<file path="src/rtl/wb_pkg.sv">
// Shared encodings for the MEM/WB stage: destination select, result select and load size.
// Pure constants, no logic.
package wb_pkg;

    localparam logic [1:0] RDST_RT  = 2'b00;
    localparam logic [1:0] RDST_RD  = 2'b01;
    localparam logic [1:0] RDST_RA  = 2'b10;

    localparam logic [1:0] RWD_ALU  = 2'b00;
    localparam logic [1:0] RWD_MEM  = 2'b01;
    localparam logic [1:0] RWD_LINK = 2'b10;

    localparam logic [1:0] LD_B     = 2'b00;
    localparam logic [1:0] LD_H     = 2'b01;
    localparam logic [1:0] LD_W     = 2'b10;

    localparam logic [4:0] REG_RA   = 5'd31;

endpackage

</file>
<file path="src/rtl/wb_load_extract.sv">
// Sub-word load extraction from an aligned big-endian DMEM word (byte/half/word, sign or zero extend).
// Latency: combinational. Backpressure: none, pure function of its inputs.
// Misaligned half/word accesses simply ignore the low offset bits.
module wb_load_extract
    import wb_pkg::*;
#(
    parameter int DATA_W = 32
) (
    input  logic [DATA_W-1:0] word,
    input  logic [1:0]        offset,
    input  logic [1:0]        size,
    input  logic              uns,
    output logic [DATA_W-1:0] res
);

    logic [7:0]  lane_b;
    logic [15:0] lane_h;

    // Offset 0 addresses the most significant byte.
    always_comb begin
        lane_b = word[DATA_W-1 -: 8];
        case (offset)
            2'd1:    lane_b = word[DATA_W-9  -: 8];
            2'd2:    lane_b = word[DATA_W-17 -: 8];
            2'd3:    lane_b = word[DATA_W-25 -: 8];
            default: lane_b = word[DATA_W-1  -: 8];
        endcase
        lane_h = offset[1] ? word[DATA_W-17 -: 16] : word[DATA_W-1 -: 16];
    end

    always_comb begin
        res = word;
        case (size)
            LD_B:    res = {{(DATA_W-8){~uns & lane_b[7]}}, lane_b};
            LD_H:    res = {{(DATA_W-16){~uns & lane_h[15]}}, lane_h};
            default: res = word;
        endcase
    end

endmodule

</file>
<file path="src/rtl/mem_wb_stage.sv">
// MEM/WB stage register + writeback mux + retire counter; WB_LOAD_EXT_EN enables sub-word load extraction.
// Latency: 1 cycle inputs -> rf_*; rf_* combinational from stage regs.
// Backpressure: stall holds the stage and blocks write/retire; flush (wins over stall) inserts a bubble.
module mem_wb_stage
    import wb_pkg::*;
#(
    parameter int DATA_W = 32,
    parameter int REG_AW = 5,
    parameter int CNT_W  = 32
) (
    input  logic              clk,
    input  logic              rst_n,
    input  logic              in_valid,
    input  logic              stall,
    input  logic              flush,
    input  logic [DATA_W-1:0] alu_o,
    input  logic [DATA_W-1:0] dmem_d,
    input  logic [31:0]       insn,
    input  logic [DATA_W-1:0] pc,
    input  logic              rwe,
    input  logic [1:0]        rdst,
    input  logic [1:0]        rwd,
    input  logic [1:0]        ld_size,
    input  logic              ld_uns,
    output logic              wb_valid,
    output logic              rf_we,
    output logic [REG_AW-1:0] rf_waddr,
    output logic [DATA_W-1:0] rf_wdata,
    output logic [CNT_W-1:0]  retire_cnt
);

    logic              valid_q;
    logic              rwe_q;
    logic [4:0]        rt_q;
    logic [4:0]        rd_q;
    logic [DATA_W-1:0] alu_q;
    logic [DATA_W-1:0] dmem_q;
    logic [DATA_W-1:0] pc_q;
    logic [1:0]        rdst_q;
    logic [1:0]        rwd_q;
    logic [CNT_W-1:0]  cnt_q;
    logic [DATA_W-1:0] mem_res;
    logic [REG_AW-1:0] waddr;

    // Only the register fields of the instruction matter at writeback.
    logic unused_insn;
    assign unused_insn = ^{insn[31:21], insn[10:0]};

    always_ff @(posedge clk or negedge rst_n) begin
        if (!rst_n) begin
            valid_q <= 1'b0;
            rwe_q   <= 1'b0;
            rt_q    <= '0;
            rd_q    <= '0;
            alu_q   <= '0;
            dmem_q  <= '0;
            pc_q    <= '0;
            rdst_q  <= '0;
            rwd_q   <= '0;
        end else if (flush) begin
            valid_q <= 1'b0;
        end else if (!stall) begin
            valid_q <= in_valid;
            rwe_q   <= rwe;
            rt_q    <= insn[20:16];
            rd_q    <= insn[15:11];
            alu_q   <= alu_o;
            dmem_q  <= dmem_d;
            pc_q    <= pc;
            rdst_q  <= rdst;
            rwd_q   <= rwd;
        end
    end

`ifdef WB_LOAD_EXT_EN
    logic [1:0] ld_size_q;
    logic       ld_uns_q;

    always_ff @(posedge clk or negedge rst_n) begin
        if (!rst_n) begin
            ld_size_q <= '0;
            ld_uns_q  <= 1'b0;
        end else if (!flush && !stall) begin
            ld_size_q <= ld_size;
            ld_uns_q  <= ld_uns;
        end
    end

    wb_load_extract #(
        .DATA_W (DATA_W)
    ) u_extract (
        .word   (dmem_q),
        .offset (alu_q[1:0]),
        .size   (ld_size_q),
        .uns    (ld_uns_q),
        .res    (mem_res)
    );
`else
    logic unused_ld;
    assign unused_ld = ^{ld_size, ld_uns};
    assign mem_res   = dmem_q;
`endif

    // The reserved encoding 11 falls back to rt.
    always_comb begin
        waddr = REG_AW'(rt_q);
        case (rdst_q)
            RDST_RD: waddr = REG_AW'(rd_q);
            RDST_RA: waddr = REG_AW'(REG_RA);
            default: waddr = REG_AW'(rt_q);
        endcase
    end

    always_comb begin
        rf_wdata = alu_q;
        case (rwd_q)
            RWD_MEM:  rf_wdata = mem_res;
            RWD_LINK: rf_wdata = pc_q + DATA_W'(8);
            default:  rf_wdata = alu_q;
        endcase
    end

    // A stalled instruction has not yet left WB, so it neither writes nor retires.
    always_ff @(posedge clk or negedge rst_n) begin
        if (!rst_n) begin
            cnt_q <= '0;
        end else if (valid_q && !stall) begin
            cnt_q <= cnt_q + CNT_W'(1);
        end
    end

    assign wb_valid   = valid_q;
    assign rf_waddr   = waddr;
    assign rf_we      = valid_q & rwe_q & (waddr != '0) & ~stall;
    assign retire_cnt = cnt_q;

endmodule

</file>
<file path="config.mk">
export PLATFORM = ihp-sg13g2
export DESIGN_NAME = mem_wb_stage
export DESIGN_NICKNAME = d
export VERILOG_FILES = /design/src/rtl/wb_pkg.sv /design/src/rtl/wb_load_extract.sv /design/src/rtl/mem_wb_stage.sv
export SDC_FILE = /design/constraint.sdc
export NUM_CORES = 1
export LEC_CHECK = 0
export ABC_AREA = 1
export BUFFER_PORTS_ARGS = -buffer_cell sg13g2_buf_2
export CELL_PAD_IN_SITES_DETAIL_PLACEMENT = 0
export CELL_PAD_IN_SITES_GLOBAL_PLACEMENT = 2
export CORE_MARGIN = 24
export CORE_UTILIZATION = 38
export CTS_CLUSTER_SIZE = 7
export DETAILED_ROUTE_END_ITERATION = 7
export MAX_ROUTING_LAYER = Metal4
export PLACE_DENSITY = 0.87
export SYNTH_ARGS = -nofsm -noshare
export SYNTH_HDL_FRONTEND = slang
export SYNTH_SLANG_ARGS = --single-unit
</file>
<file path="constraint.sdc">
create_clock -name clk -period 5.1 [get_ports clk]
set_clock_uncertainty 0.1 [all_clocks]
set_input_delay 0.51 -clock clk [delete_from_list [all_inputs] [get_ports clk]]
set_output_delay 0.51 -clock clk [all_outputs]
set_load 0.05 [all_outputs]
</file>
Yosys cells after proc, flatten, opt, wreduce, memory -nomap -nowiden
Index checks and enable logic that the tools add are counted.
{"block": "word_totals", "ff_bits": 144, "latch_bits": 0, "ramBits": 0, "mem_bits_ro": 0, "output_inout_bits": 71, "mem_count": 0}
{"block": "op_classes", "add_sub_neg": 2, "mul": 0, "div_mod_pow": 0, "order_cmp": 0, "n_eq_ne": 5, "shift": 0, "mux": 4, "bitwise_logic": 5, "reduce_logical": 4}
{"op": "$pmux 32 s2", "n": 1}
{"op": "$add 32x1->32 const B", "n": 1}
{"op": "$add 32x4->32 const B", "n": 1}
{"op": "$pmux 5 s2", "n": 1}
{"op": "$reduce_bool 5->1", "n": 1}
{"op": "$eq 2x1->1 const B", "n": 2}
{"op": "$eq 2x2->1 const B", "n": 2}
{"op": "$and 1x1->1", "n": 3}
{"op": "$mux 1", "n": 2}
{"op": "$ne 2x1->1 const B", "n": 1}
{"op": "$not 1->1", "n": 2}
{"op": "$reduce_and 2->1", "n": 1}
{"op": "$logic_and 1x1->1", "n": 1}
{"op": "$logic_not 1->1", "n": 1}

Longest topological paths before layout
Gate-level depths: netlist of run 1.
{"block": "depth", "ltp_word": 5, "mapped_depth": 20, "depth_no_buf": 20}

Worst setup path before layout of run 1
No wires, ideal clock.
{"block": "synth_timing", "path_kind": "reg-to-output", "startpoint": "register pc_q[4]", "endpoint": "output rf_wdata[29]", "arrival_ns": 2.155, "required_time_ns": 4.490, "setup_slack_ns": 2.335, "path_stages_with_launch": 14, "cell_sequence": "dfrbpq_1 -> nand2_2 -> nor3_2 -> nand4_1 -> buf_4 -> nor3_2 -> nand4_1 -> nor3_2 -> nand4_1 -> nor3_2 -> nand4_1 -> nor3_2 -> nor2_1 -> o21ai_1"}
{"block": "synth_between", "elab_chain_cells": 2}
{"item": "start: declaration", "line_no": "mem_wb_stage.sv:38", "text": "logic [DATA_W-1:0] pc_q;"}
{"item": "start signal: assignment", "line_no": "mem_wb_stage.sv:69", "text": "pc_q <= pc;"}
{"item": "$add 32x4->32", "line_no": "mem_wb_stage.sv:118", "text": "RWD_LINK: rf_wdata = pc_q + DATA_W'(8);"}
{"item": "$pmux 32 s2", "line_no": "mem_wb_stage.sv:116", "text": "case (rwd_q)"}
{"item": "end: declaration", "line_no": "mem_wb_stage.sv:28", "text": "output logic [DATA_W-1:0] rf_wdata,"}
Every way passes these cells.

Worst setup path after layout of run 1
{"block": "layout_timing", "startpoint": "register pc_q[4]", "endpoint": "output rf_wdata[31]"}
Same word-level chain as after synthesis.

==> results of run 1 <==
stage by stage:
step	area [um2]	worst slack (ns)	cells	power, uW	hold slack [ns]
global placement	13800	1.80	824	2270	0.185
global route	15400	0.915	889	3740	0.172
CTS	15400	1.34	889	3640	0.184
detailed placement	13800	1.74	824	2280	0.188
finish	15400	1.40	889	3620	0.186
floorplan	11900	2.34	609	2080	0.180
worst max-delay path: cells and delay by family (launching register included):
family | cells | cell delay, ns
DFF | 1 | 0.20
buffers and inverters | 1 | 0.15
and+or+nand+nor | 14 | 2.36
area by class of cell:
cell class,count,area share (%)
Inverter,52,1.88
Multi-Input combinational cell,387,28.3
Clock buffer,49,9.78
Timing Repair Buffer,241,13.6
Sequential cell,144,45.9
Clock inverter,16,0.566
how the worst max path moves through the flow:
| stage | depth (start not counted) | slack, ns | start | end |
|---|---|---|---|---|
| 4_1_cts | 15 | 1.34 | pc_q[4]$_DFFE_PN0P_ | rf_wdata[31] |
| 6_report | 15 | 1.40 | pc_q[4]$_DFFE_PN0P_ | rf_wdata[31] |
| 2_1_floorplan | 13 | 2.34 | pc_q[4]$_DFFE_PN0P_ | rf_wdata[29] |
| 5_1_grt | 15 | 0.91 | pc_q[4]$_DFFE_PN0P_ | rf_wdata[31] |
| 3_5_place_dp | 15 | 1.74 | pc_q[4]$_DFFE_PN0P_ | rf_wdata[31] |
| 3_3_place_gp | 15 | 1.80 | pc_q[4]$_DFFE_PN0P_ | rf_wdata[31] |
cells in the mapped netlist:
library cell / count
a21oi_1: 17
a22oi_1: 36
and2_1: 2
buf_1: 25
buf_4: 1
dfrbpq_1: 144
inv_1: 51
inv_4: 1
mux2_1: 81
nand2_1: 77
nand2_2: 8
nand2b_1: 3
nand3_1: 21
nand4_1: 9
nor2_1: 23
nor2_2: 5
nor2b_1: 13
nor2b_2: 3
nor3_1: 1
nor3_2: 7
nor4_1: 2
o21ai_1: 56
xnor2_1: 12
xor2_1: 11
power by group through the flow:
stage / combinational [uW] / sequential (uW) / clock, uW
floorplan: 316 / 1770 / 0
global placement: 522 / 1750 / 0
detailed placement: 527 / 1750 / 0
CTS: 531 / 1740 / 1360
global route: 564 / 1750 / 1420
finish: 525 / 1740 / 1350
state kept, by name, indices dropped and copies added (netlist names):
register,count
retire_cnt,32
alu_q,32
rwe_q,1
rt_q,5
wb_valid,1
rwd_q,2
rd_q,5
pc_q,32
rdst_q,2
dmem_q,32
metal layers:
metal,vias up,wire (um)
Metal2,2398,14600
Metal4,0,283
Metal1,2744,-
Metal3,61,13200
Metal5,-,0
cells by family after synthesis:
group	after synthesis	synth area share (%)
simple gates	174	12.6
flops	144	59.3
compound gates	109	8.85
mux	81	12.4
buf+inv	78	4.07
xor+xnor	23	2.81
==> metrics, run 1 <==
total of warnings raised by yosys=1; relative contribution of the clock network to total power=37.3%; nets=1016; starting utilization of the core area=38.7%; pins over their fanout limit=1; Metal3 Use GR=12.2%; Hold Violations, Final=0; upper clock frequency limit=0.271 GHz; unrepaired setup endpoints after global routing=false; count of boundary I/O pins=212; average footprint of a synthesized cell=19.5 um2; max-slew violation total from the final report=0; Post-DP HPWL=22400 um; maximum fanout count along the critical path=6; Metal4 Use GR=0%; Lkg Pwr=1.07 uW; R2R setup slack=2.39 ns; number of buffers inserted for hold repair after clock tree synthesis=0; CTS resizes=0; cell with the biggest individual delay on the critical path=nand4_1; Post-Synthesis Net Count=750; average wire per cell in the routed design=31.6 um; combined area of the multi-input logic cells=4360 um2; GRT Residual Overflow=0; ratio of final minimum period to clock period=72.5%; aggregate negative setup slack=0 ns; area of the die=50600 um2; part of the power in combinational logic=14.5%; failing checks=fanout limit; Die Y=225 um; most frequent CP cell=nor3_2; hold crit path type=reg -> reg; via/cell ratio=5.85; startpoint of the worst register-to-register path=retire_cnt[2]$_DFFE_PN0P_; Tightest Pin Transition=0.372 ns; top library cells by usage in the layout, fill and taps aside=buf_2 (186), dfrbpq_1 (144), mux2_1 (81); first-pass GRT wire length=41800 um; DRT Pass-1 Iters=4; Layout area overhead=29.3%; number of synthesized register bits=144; number of cell instances on the worst register-to-register path=20; min cycle time layout=3.70 ns; clock tree from TritonCTS=done; final setup violating endpoints=0; part of the total power dissipated in sequential elements=48.2%; status=finished, violations left; DRC marker count from the first detailed-route iteration=276; CTS root buffer=buf_8; Critical R2R Capture=retire_cnt[30]$_DFFE_PN0P_; area taken by flip-flops and latches=7050 um2; number of setup buffers added after CTS=0; clock tree buffer depth=3; fillcell total=1710; Floorplan Core Area=30700 um2; hold-critical path depth=1; largest net degree at the start of global routing=17; total clock sinks=144; DRC violation count after routing=0; Cell Rows=46; combined area of all synthesized cells=11900 um2; hold-critical path endpoint=retire_cnt[31]$_DFFE_PN0P_; global routing usage summed across all routing layers=10.1%; antenna-violating nets left=0; number of port buffers=186; source-to-sink clock delay at the later pin of the worst-skew pair=0.38 ns; switching part of the total power=22.2%; number of different library cells in the post-synthesis netlist=24; final wirelength=28100 um; Clock Pin Slew Worst Setup and Hold Paths=0.03 ns; areal power density over the cells=235 nW/um2; critical path, cell by cell=nand2_2 -> nor3_2 -> nand4_1 -> nor3_2 -> nand4_1 -> nor3_2 -> nand4_1 -> nor3_2 -> nand4_1 -> nor3_2 -> nand3_1 -> nand2b_1 -> nand3_1 -> nand2_1 -> buf_2; via count of the first global-routing pass=5780; VDD IR-drop max=5.18 mV; Max H-tree Level=5; tapcell count=0; Worst EP arrival=3.09 ns; number of vias in the routed layout=5203; fraction of final layout cells with drive strength greater than 1=29.1%; most frequent standard cell in the layout excluding fill and tap cells=buf_2; global placer's final weighted congestion=0.713; tightest slew margin relative to the limit=85.2%; Critical Path RT=4.49 ns; Net Sw Power=804 uW; biggest area consumer among synthesized cells=dfrbpq_1; antenna violations before repair=0; sequential-to-total area share from yosys stat=59.3%; count of inserted antenna diode cells=0; number of buffers created by CTS=49; top cell type's share of synthesized area=59.3%; GR peak layer=Metal2; DIE WIDTH=225 um; Hold Path Origin=retire_cnt[31]$_DFFE_PN0P_; cell internal pwr=2810 uW; delay contributed by the slowest stage of the critical path=0.31 ns; final standard cell utilization of the core=50.1%; fraction of Metal2 tracks used by global routing=17.6%; Syn Inst Count=609; number of maximum-capacitance violations=0; WS Path Type=reg -> out; element type at the critical path start=flop; Crit. End Element=output pin; most area-consuming cells after synthesis=dfrbpq_1 (59%), mux2_1 (12%), nand2_1 (4.7%)
Power figures use the tool's default switching activity.
==> run 2: changes to the inputs <==
--- a/config.mk
+++ b/config.mk
@@ -10,11 +10,11 @@
 export CELL_PAD_IN_SITES_DETAIL_PLACEMENT = 0
 export CELL_PAD_IN_SITES_GLOBAL_PLACEMENT = 2
 export CORE_MARGIN = 24
-export CORE_UTILIZATION = 38
+export CORE_UTILIZATION = 35
 export CTS_CLUSTER_SIZE = 7
 export DETAILED_ROUTE_END_ITERATION = 7
 export MAX_ROUTING_LAYER = Metal4
-export PLACE_DENSITY = 0.87
+export PLACE_DENSITY = 0.81
 export SYNTH_ARGS = -nofsm -noshare
 export SYNTH_HDL_FRONTEND = slang
 export SYNTH_SLANG_ARGS = --single-unit
==> constraint.sdc (replaced) <==
create_clock -name clk -period 3.75 [get_ports clk]
set_clock_uncertainty 0.1 [all_clocks]
set_input_delay 0.375 -clock clk [delete_from_list [all_inputs] [get_ports clk]]
set_output_delay 0.375 -clock clk [all_outputs]
set_load 0.05 [all_outputs]
==> run 2 against run 1 <==
- power rose by 36%
- largest cell class unchanged
- highest routed layer unchanged
- non-clock buffer count rose by 10
- critical path type unchanged
- worst setup slack got worse by 1.0 ns
- register-to-register slack got worse by 1.3 ns
- clock-buffer cell count did not move
- cell area rose by 0.50%
- core utilization fell by 3.9 points
- critical path depth rose by 2
- hold slack got worse by 0.11 ns
- the run still ends with fanout limit unresolved
==> metrics, run 2 (synthesis gave the netlist of run 1 again) <==
most frequent standard cell in the layout excluding fill and tap cells=buf_2; clock tree from TritonCTS=done; total length of routed Metal4 wires=123 um; DRC violation count after routing=0; DRC marker count from the first detailed-route iteration=239; number of maximum-capacitance violations=0; clock tree buffer depth=3; area of the die=54000 um2; Post-Place Setup Slack=0.480 ns; count of inserted antenna diode cells=0; Clock Pin Slew Worst Setup and Hold Paths=0.03 ns; DIE WIDTH=232 um; fraction of final layout cells with drive strength greater than 1=29.0%; Crit. End Element=output pin; CTS root buffer=buf_8; Lkg Pwr=1.23 uW; Metal2 WL=14500 um; areal power density over the cells=318 nW/um2; Critical Path RT=3.27 ns; number of port buffers=186; GRT Residual Overflow=0; DRT Pass-1 Iters=4; failing checks=fanout limit; VDD IR-drop max=2.50 mV; total clock sinks=144; largest net degree at the start of global routing=17; maximum fanout count along the critical path=5; pins over their fanout limit=1; Hold Violations, Final=0; number of vias in the routed layout=5294; global routing usage summed across all routing layers=9.60%; upper clock frequency limit=0.298 GHz; aggregate negative setup slack=0 ns; Tightest Pin Transition=0.458 ns; via/cell ratio=5.89; final wirelength=28200 um; antenna-violating nets left=0; minimum setup slack in the final design=0.394 ns; Post-DP HPWL=22600 um; final setup violating endpoints=0; hold_ws=0.0745 ns; average wire per cell in the routed design=31.3 um; nets=1026; status=finished, violations left; WL Metal3=13600 um; unrepaired setup endpoints after global routing=false; final standard cell utilization of the core=46.2%; Worst EP arrival=2.88 ns; Max H-tree Level=5; ratio of final minimum period to clock period=89.5%; first-pass GRT wire length=42400 um; element type at the critical path start=flop; hold crit path type=in -> reg; source-to-sink clock delay at the later pin of the worst-skew pair=0.37 ns; Cell Rows=48; total design power=4920 uW; via count of the first global-routing pass=5906; WS Path Type=reg -> out; top library cells by usage in the layout, fill and taps aside=buf_2 (188), dfrbpq_1 (144), mux2_1 (81); antenna violations before repair=0; Die Y=232 um; Floorplan Core Area=33400 um2; tapcell count=0; global placer's final weighted congestion=0.730; starting utilization of the core area=35.6%; fillcell total=1982; max-slew violation total from the final report=0; tightest slew margin relative to the limit=81.7%; Layout area overhead=29.9%; number of buffers created by CTS=49; count of boundary I/O pins=212; min cycle time layout=3.36 ns
## run 2: power by group
part | internal (uW) | total (uW) | switching [uW]
clock network | 1280 | 1830 | 557
registers | 2290 | 2370 | 75.7
logic | 256 | 714 | 458
## run 2: cell type report
class | instances | area (um2) | share of cell area (%)
Clock buffer | 49 | 1500 | 9.73
Clock inverter | 16 | 87.1 | 0.563
Timing Repair Buffer | 251 | 2160 | 14.0
Sequential cell | 144 | 7050 | 45.6
Multi-Input combinational cell | 387 | 4360 | 28.2
Inverter | 52 | 288 | 1.87
## run 2: worst paths after layout
path / from / depth (start not counted) / slack, ns / endpoint
min in group asynchronous: rst_n / 1 / 0.15 / dmem_q[24]$_DFFE_PN0P_
worst min-delay path: alu_o[3] / 3 / 0.07 / alu_q[3]$_DFFE_PN0P_
worst min register to register: retire_cnt[31]$_DFFE_PN0P_ / 1 / 0.19 / retire_cnt[31]$_DFFE_PN0P_
max in group asynchronous: rst_n / 5 / 2.47 / alu_q[5]$_DFFE_PN0P_
worst max-delay path: pc_q[4]$_DFFE_PN0P_ / 17 / 0.39 / rf_wdata[31]
worst max register to register: retire_cnt[2]$_DFFE_PN0P_ / 20 / 1.06 / retire_cnt[30]$_DFFE_PN0P_
## run 2: metal layers
layer | share of wire [%] | up-vias | GRT usage (%)
Metal1 | - | 2761 | -
Metal2 | 51 | 2485 | 16.2
Metal3 | 48 | 48 | 12.0
Metal4 | 0.44 | 0 | 0
Metal5 | 0 | - | -
## run 2: stage by stage
step / cells / area (um2)
finish: 899 / 15500
global route: 899 / 15500
CTS: 894 / 15400
detailed placement: 829 / 13800
global placement: 829 / 13800
floorplan: 609 / 11900
## run 2: what timing repair did
item	CTS	global route
setup endpoints to repair	0	4
setup buffers	0	5
gates resized for setup	0	0
hold buffers	0	0
## run 2: worst max-delay path, cell delays in order (launching register included)
cell and delay (ns):
dfrbpq_1 0.19, nand2_2 0.08, nor3_2 0.13, nand4_1 0.13
buf_2 0.12, nor3_2 0.11, nand4_1 0.26, nor3_2 0.17
nand4_1 0.27, nor3_2 0.17, nand4_1 0.14, buf_2 0.12
nor3_2 0.15, nand3_1 0.13, nand2b_1 0.06, nand3_1 0.07
nand2_1 0.05, buf_2 0.15
==> run 3: changes to the inputs <==
--- a/config.mk
+++ b/config.mk
@@ -15,6 +15,7 @@
 export DETAILED_ROUTE_END_ITERATION = 7
 export MAX_ROUTING_LAYER = Metal4
 export PLACE_DENSITY = 0.81
+export SLEW_MARGIN = 20
 export SYNTH_ARGS = -nofsm -noshare
 export SYNTH_HDL_FRONTEND = slang
 export SYNTH_SLANG_ARGS = --single-unit
==> constraint.sdc (replaced) <==
create_clock -name clk -period 3.3 [get_ports clk]
set_clock_uncertainty 0.1 [all_clocks]
set_input_delay 0.33 -clock clk [delete_from_list [all_inputs] [get_ports clk]]
set_output_delay 0.33 -clock clk [all_outputs]
set_load 0.05 [all_outputs]
==> run 3 against run 2 <==
- the run still ends with fanout limit unresolved
- clock power increased by 14%
- largest power group unchanged
- cell area increased by 0.59%
- cell count increased by 0.89%
- combinational power increased by 15%
- clock-buffer cell count unchanged
==> metrics, run 3 (synthesis gave the netlist of run 1 again) <==
status=finished, violations left; failing checks=fanout limit; CP Launch Point=pc_q[4]$_DFFE_PN0P_; number of buffers and inverters on the critical path=4; clock tree from TritonCTS=done; Die Y=232 um; DRT Pass-1 Iters=6; number of placed cells counting well taps=830; Hold Violations, Final=0; final standard cell utilization of the core=46.5%; total clock sinks=144; count of boundary I/O pins=212; Cell Rows=48; nets=1034; Layout area overhead=30.7%; number of vias in the routed layout=5238; critical path, cell by cell=nand2_2 -> nor3_2 -> nand4_1 -> nor3_2 -> nand4_1 -> buf_2 -> nor3_2 -> nand4_1 -> buf_2 -> nor3_2 -> nand4_1 -> nor3_2 -> buf_1 -> nand4_1 -> nand3_1 -> nand2_1 -> buf_8; Tightest Pin Transition=0.606 ns; Clock Pin Slew Worst Setup and Hold Paths=0.03 ns; number of buffers created by CTS=49; hold-critical path endpoint=rt_q[0]$_DFFE_PN0P_; DRC marker count from the first detailed-route iteration=213; largest net degree at the start of global routing=17; post-placement cell area=13800 um2; antenna violations before repair=0; starting utilization of the core area=35.6%; min cycle time layout=3.09 ns; most frequent standard cell in the layout excluding fill and tap cells=buf_2; Critical Path RT=2.87 ns; global placer's final weighted congestion=0.733; count of inserted antenna diode cells=0; DIE WIDTH=232 um; GRT Residual Overflow=0; pins over their fanout limit=1; top library cells by usage in the layout, fill and taps aside=buf_2 (193), dfrbpq_1 (144), mux2_1 (81); startpoint of the worst register-to-register path=retire_cnt[2]$_DFFE_PN0P_; WS Path Type=reg -> out; final setup violating endpoints=0; upper clock frequency limit=0.324 GHz; element type at the critical path start=flop; antenna-violating nets left=0; tapcell count=0; Final Instance Count excl. Fillers=907; global routing usage summed across all routing layers=9.75%; ratio of final minimum period to clock period=93.6%; Crit. End Element=output pin; source-to-sink clock delay at the later pin of the worst-skew pair=0.37 ns; via count of the first global-routing pass=5784; hold crit path type=in -> reg; hold-critical path depth=3; Critical R2R Capture=retire_cnt[30]$_DFFE_PN0P_; delay contributed by the slowest stage of the critical path=0.21 ns; CTS root buffer=buf_8; areal power density over the cells=360 nW/um2; hold_ws=0.0258 ns; Floorplan Core Area=33400 um2; tightest slew margin relative to the limit=75.9%; aggregate negative setup slack=0 ns; number of port buffers=186; Crit. path cell count=17; Worst EP arrival=2.66 ns; R2R setup slack=0.54 ns; DRC violation count after routing=0; Hold Path Origin=insn[16]; maximum fanout count along the critical path=5; cell with the biggest individual delay on the critical path=nor3_2; via/cell ratio=5.78; VDD IR-drop max=3.85 mV; Post-Layout Inst Area=15500 um2; final wirelength=28800 um; clock tree buffer depth=3; first-pass GRT wire length=42600 um; fraction of final layout cells with drive strength greater than 1=29.5%; average wire per cell in the routed design=31.7 um; fillcell total=1974; Post-DP HPWL=23000 um; dominant delay contributor by cell family on the critical path=simple AND/OR/NAND/NOR gates; Lkg Pwr=1.22 uW; number of cell instances on the worst register-to-register path=20; Max H-tree Level=5; max-slew violation total from the final report=0; number of maximum-capacitance violations=0; area of the die=54000 um2
run 3: timing repair:
item                                    in CTS  in global routing
pin swaps                                    2                  9
gates resized for setup                      0                  3
endpoints found under the setup margin       3                  3
setup buffers                                3                  9
hold buffers                                 0                  0
run 3: worst max path at each step:
stage / to / slack, ns
global route: rf_wdata[31] / -0.05
detailed placement: rf_wdata[31] / 0.26
finish: rf_wdata[31] / 0.21
CTS: rf_wdata[31] / 0.1
floorplan: rf_wdata[29] / 0.72
global placement: rf_wdata[31] / 0.29
run 3: metal layers:
layer   track usage (%)  share of wire [%]  vias up  routed length (um)
Metal1                -                  -     2779                   -
Metal2             16.1                 51     2404               14600
Metal3             12.4                 48       55               13900
Metal4           0.0322                1.1        0                 322
Metal5                -                  0        -                   0
run 3: power by group:
part           switching [uW]  internal, uW
logic                     524           298
registers                85.6          2610
clock network             625          1450
total                    1230          4350
run 3: stage by stage:
step | worst slack (ns) | total power [uW]
finish | 0.212 | 5590
detailed placement | 0.264 | 3530
CTS | 0.0988 | 5630
global placement | 0.291 | 3510
floorplan | 0.715 | 3220
global route | -0.0516 | 5790
run 3: tightest hold or removal path: stages:
cell and delay (ns):
buf_2 0.06, nand2_1 0.03, o21ai_1 0.04
run 3: area by class of cell:
type	count	area (um2)	area share, %
Clock inverter	16	87.1	0.560
Sequential cell	144	7050	45.4
Clock buffer	49	1500	9.67
Timing Repair Buffer	259	2250	14.5
Inverter	52	288	1.86
Multi-Input combinational cell	387	4360	28.0
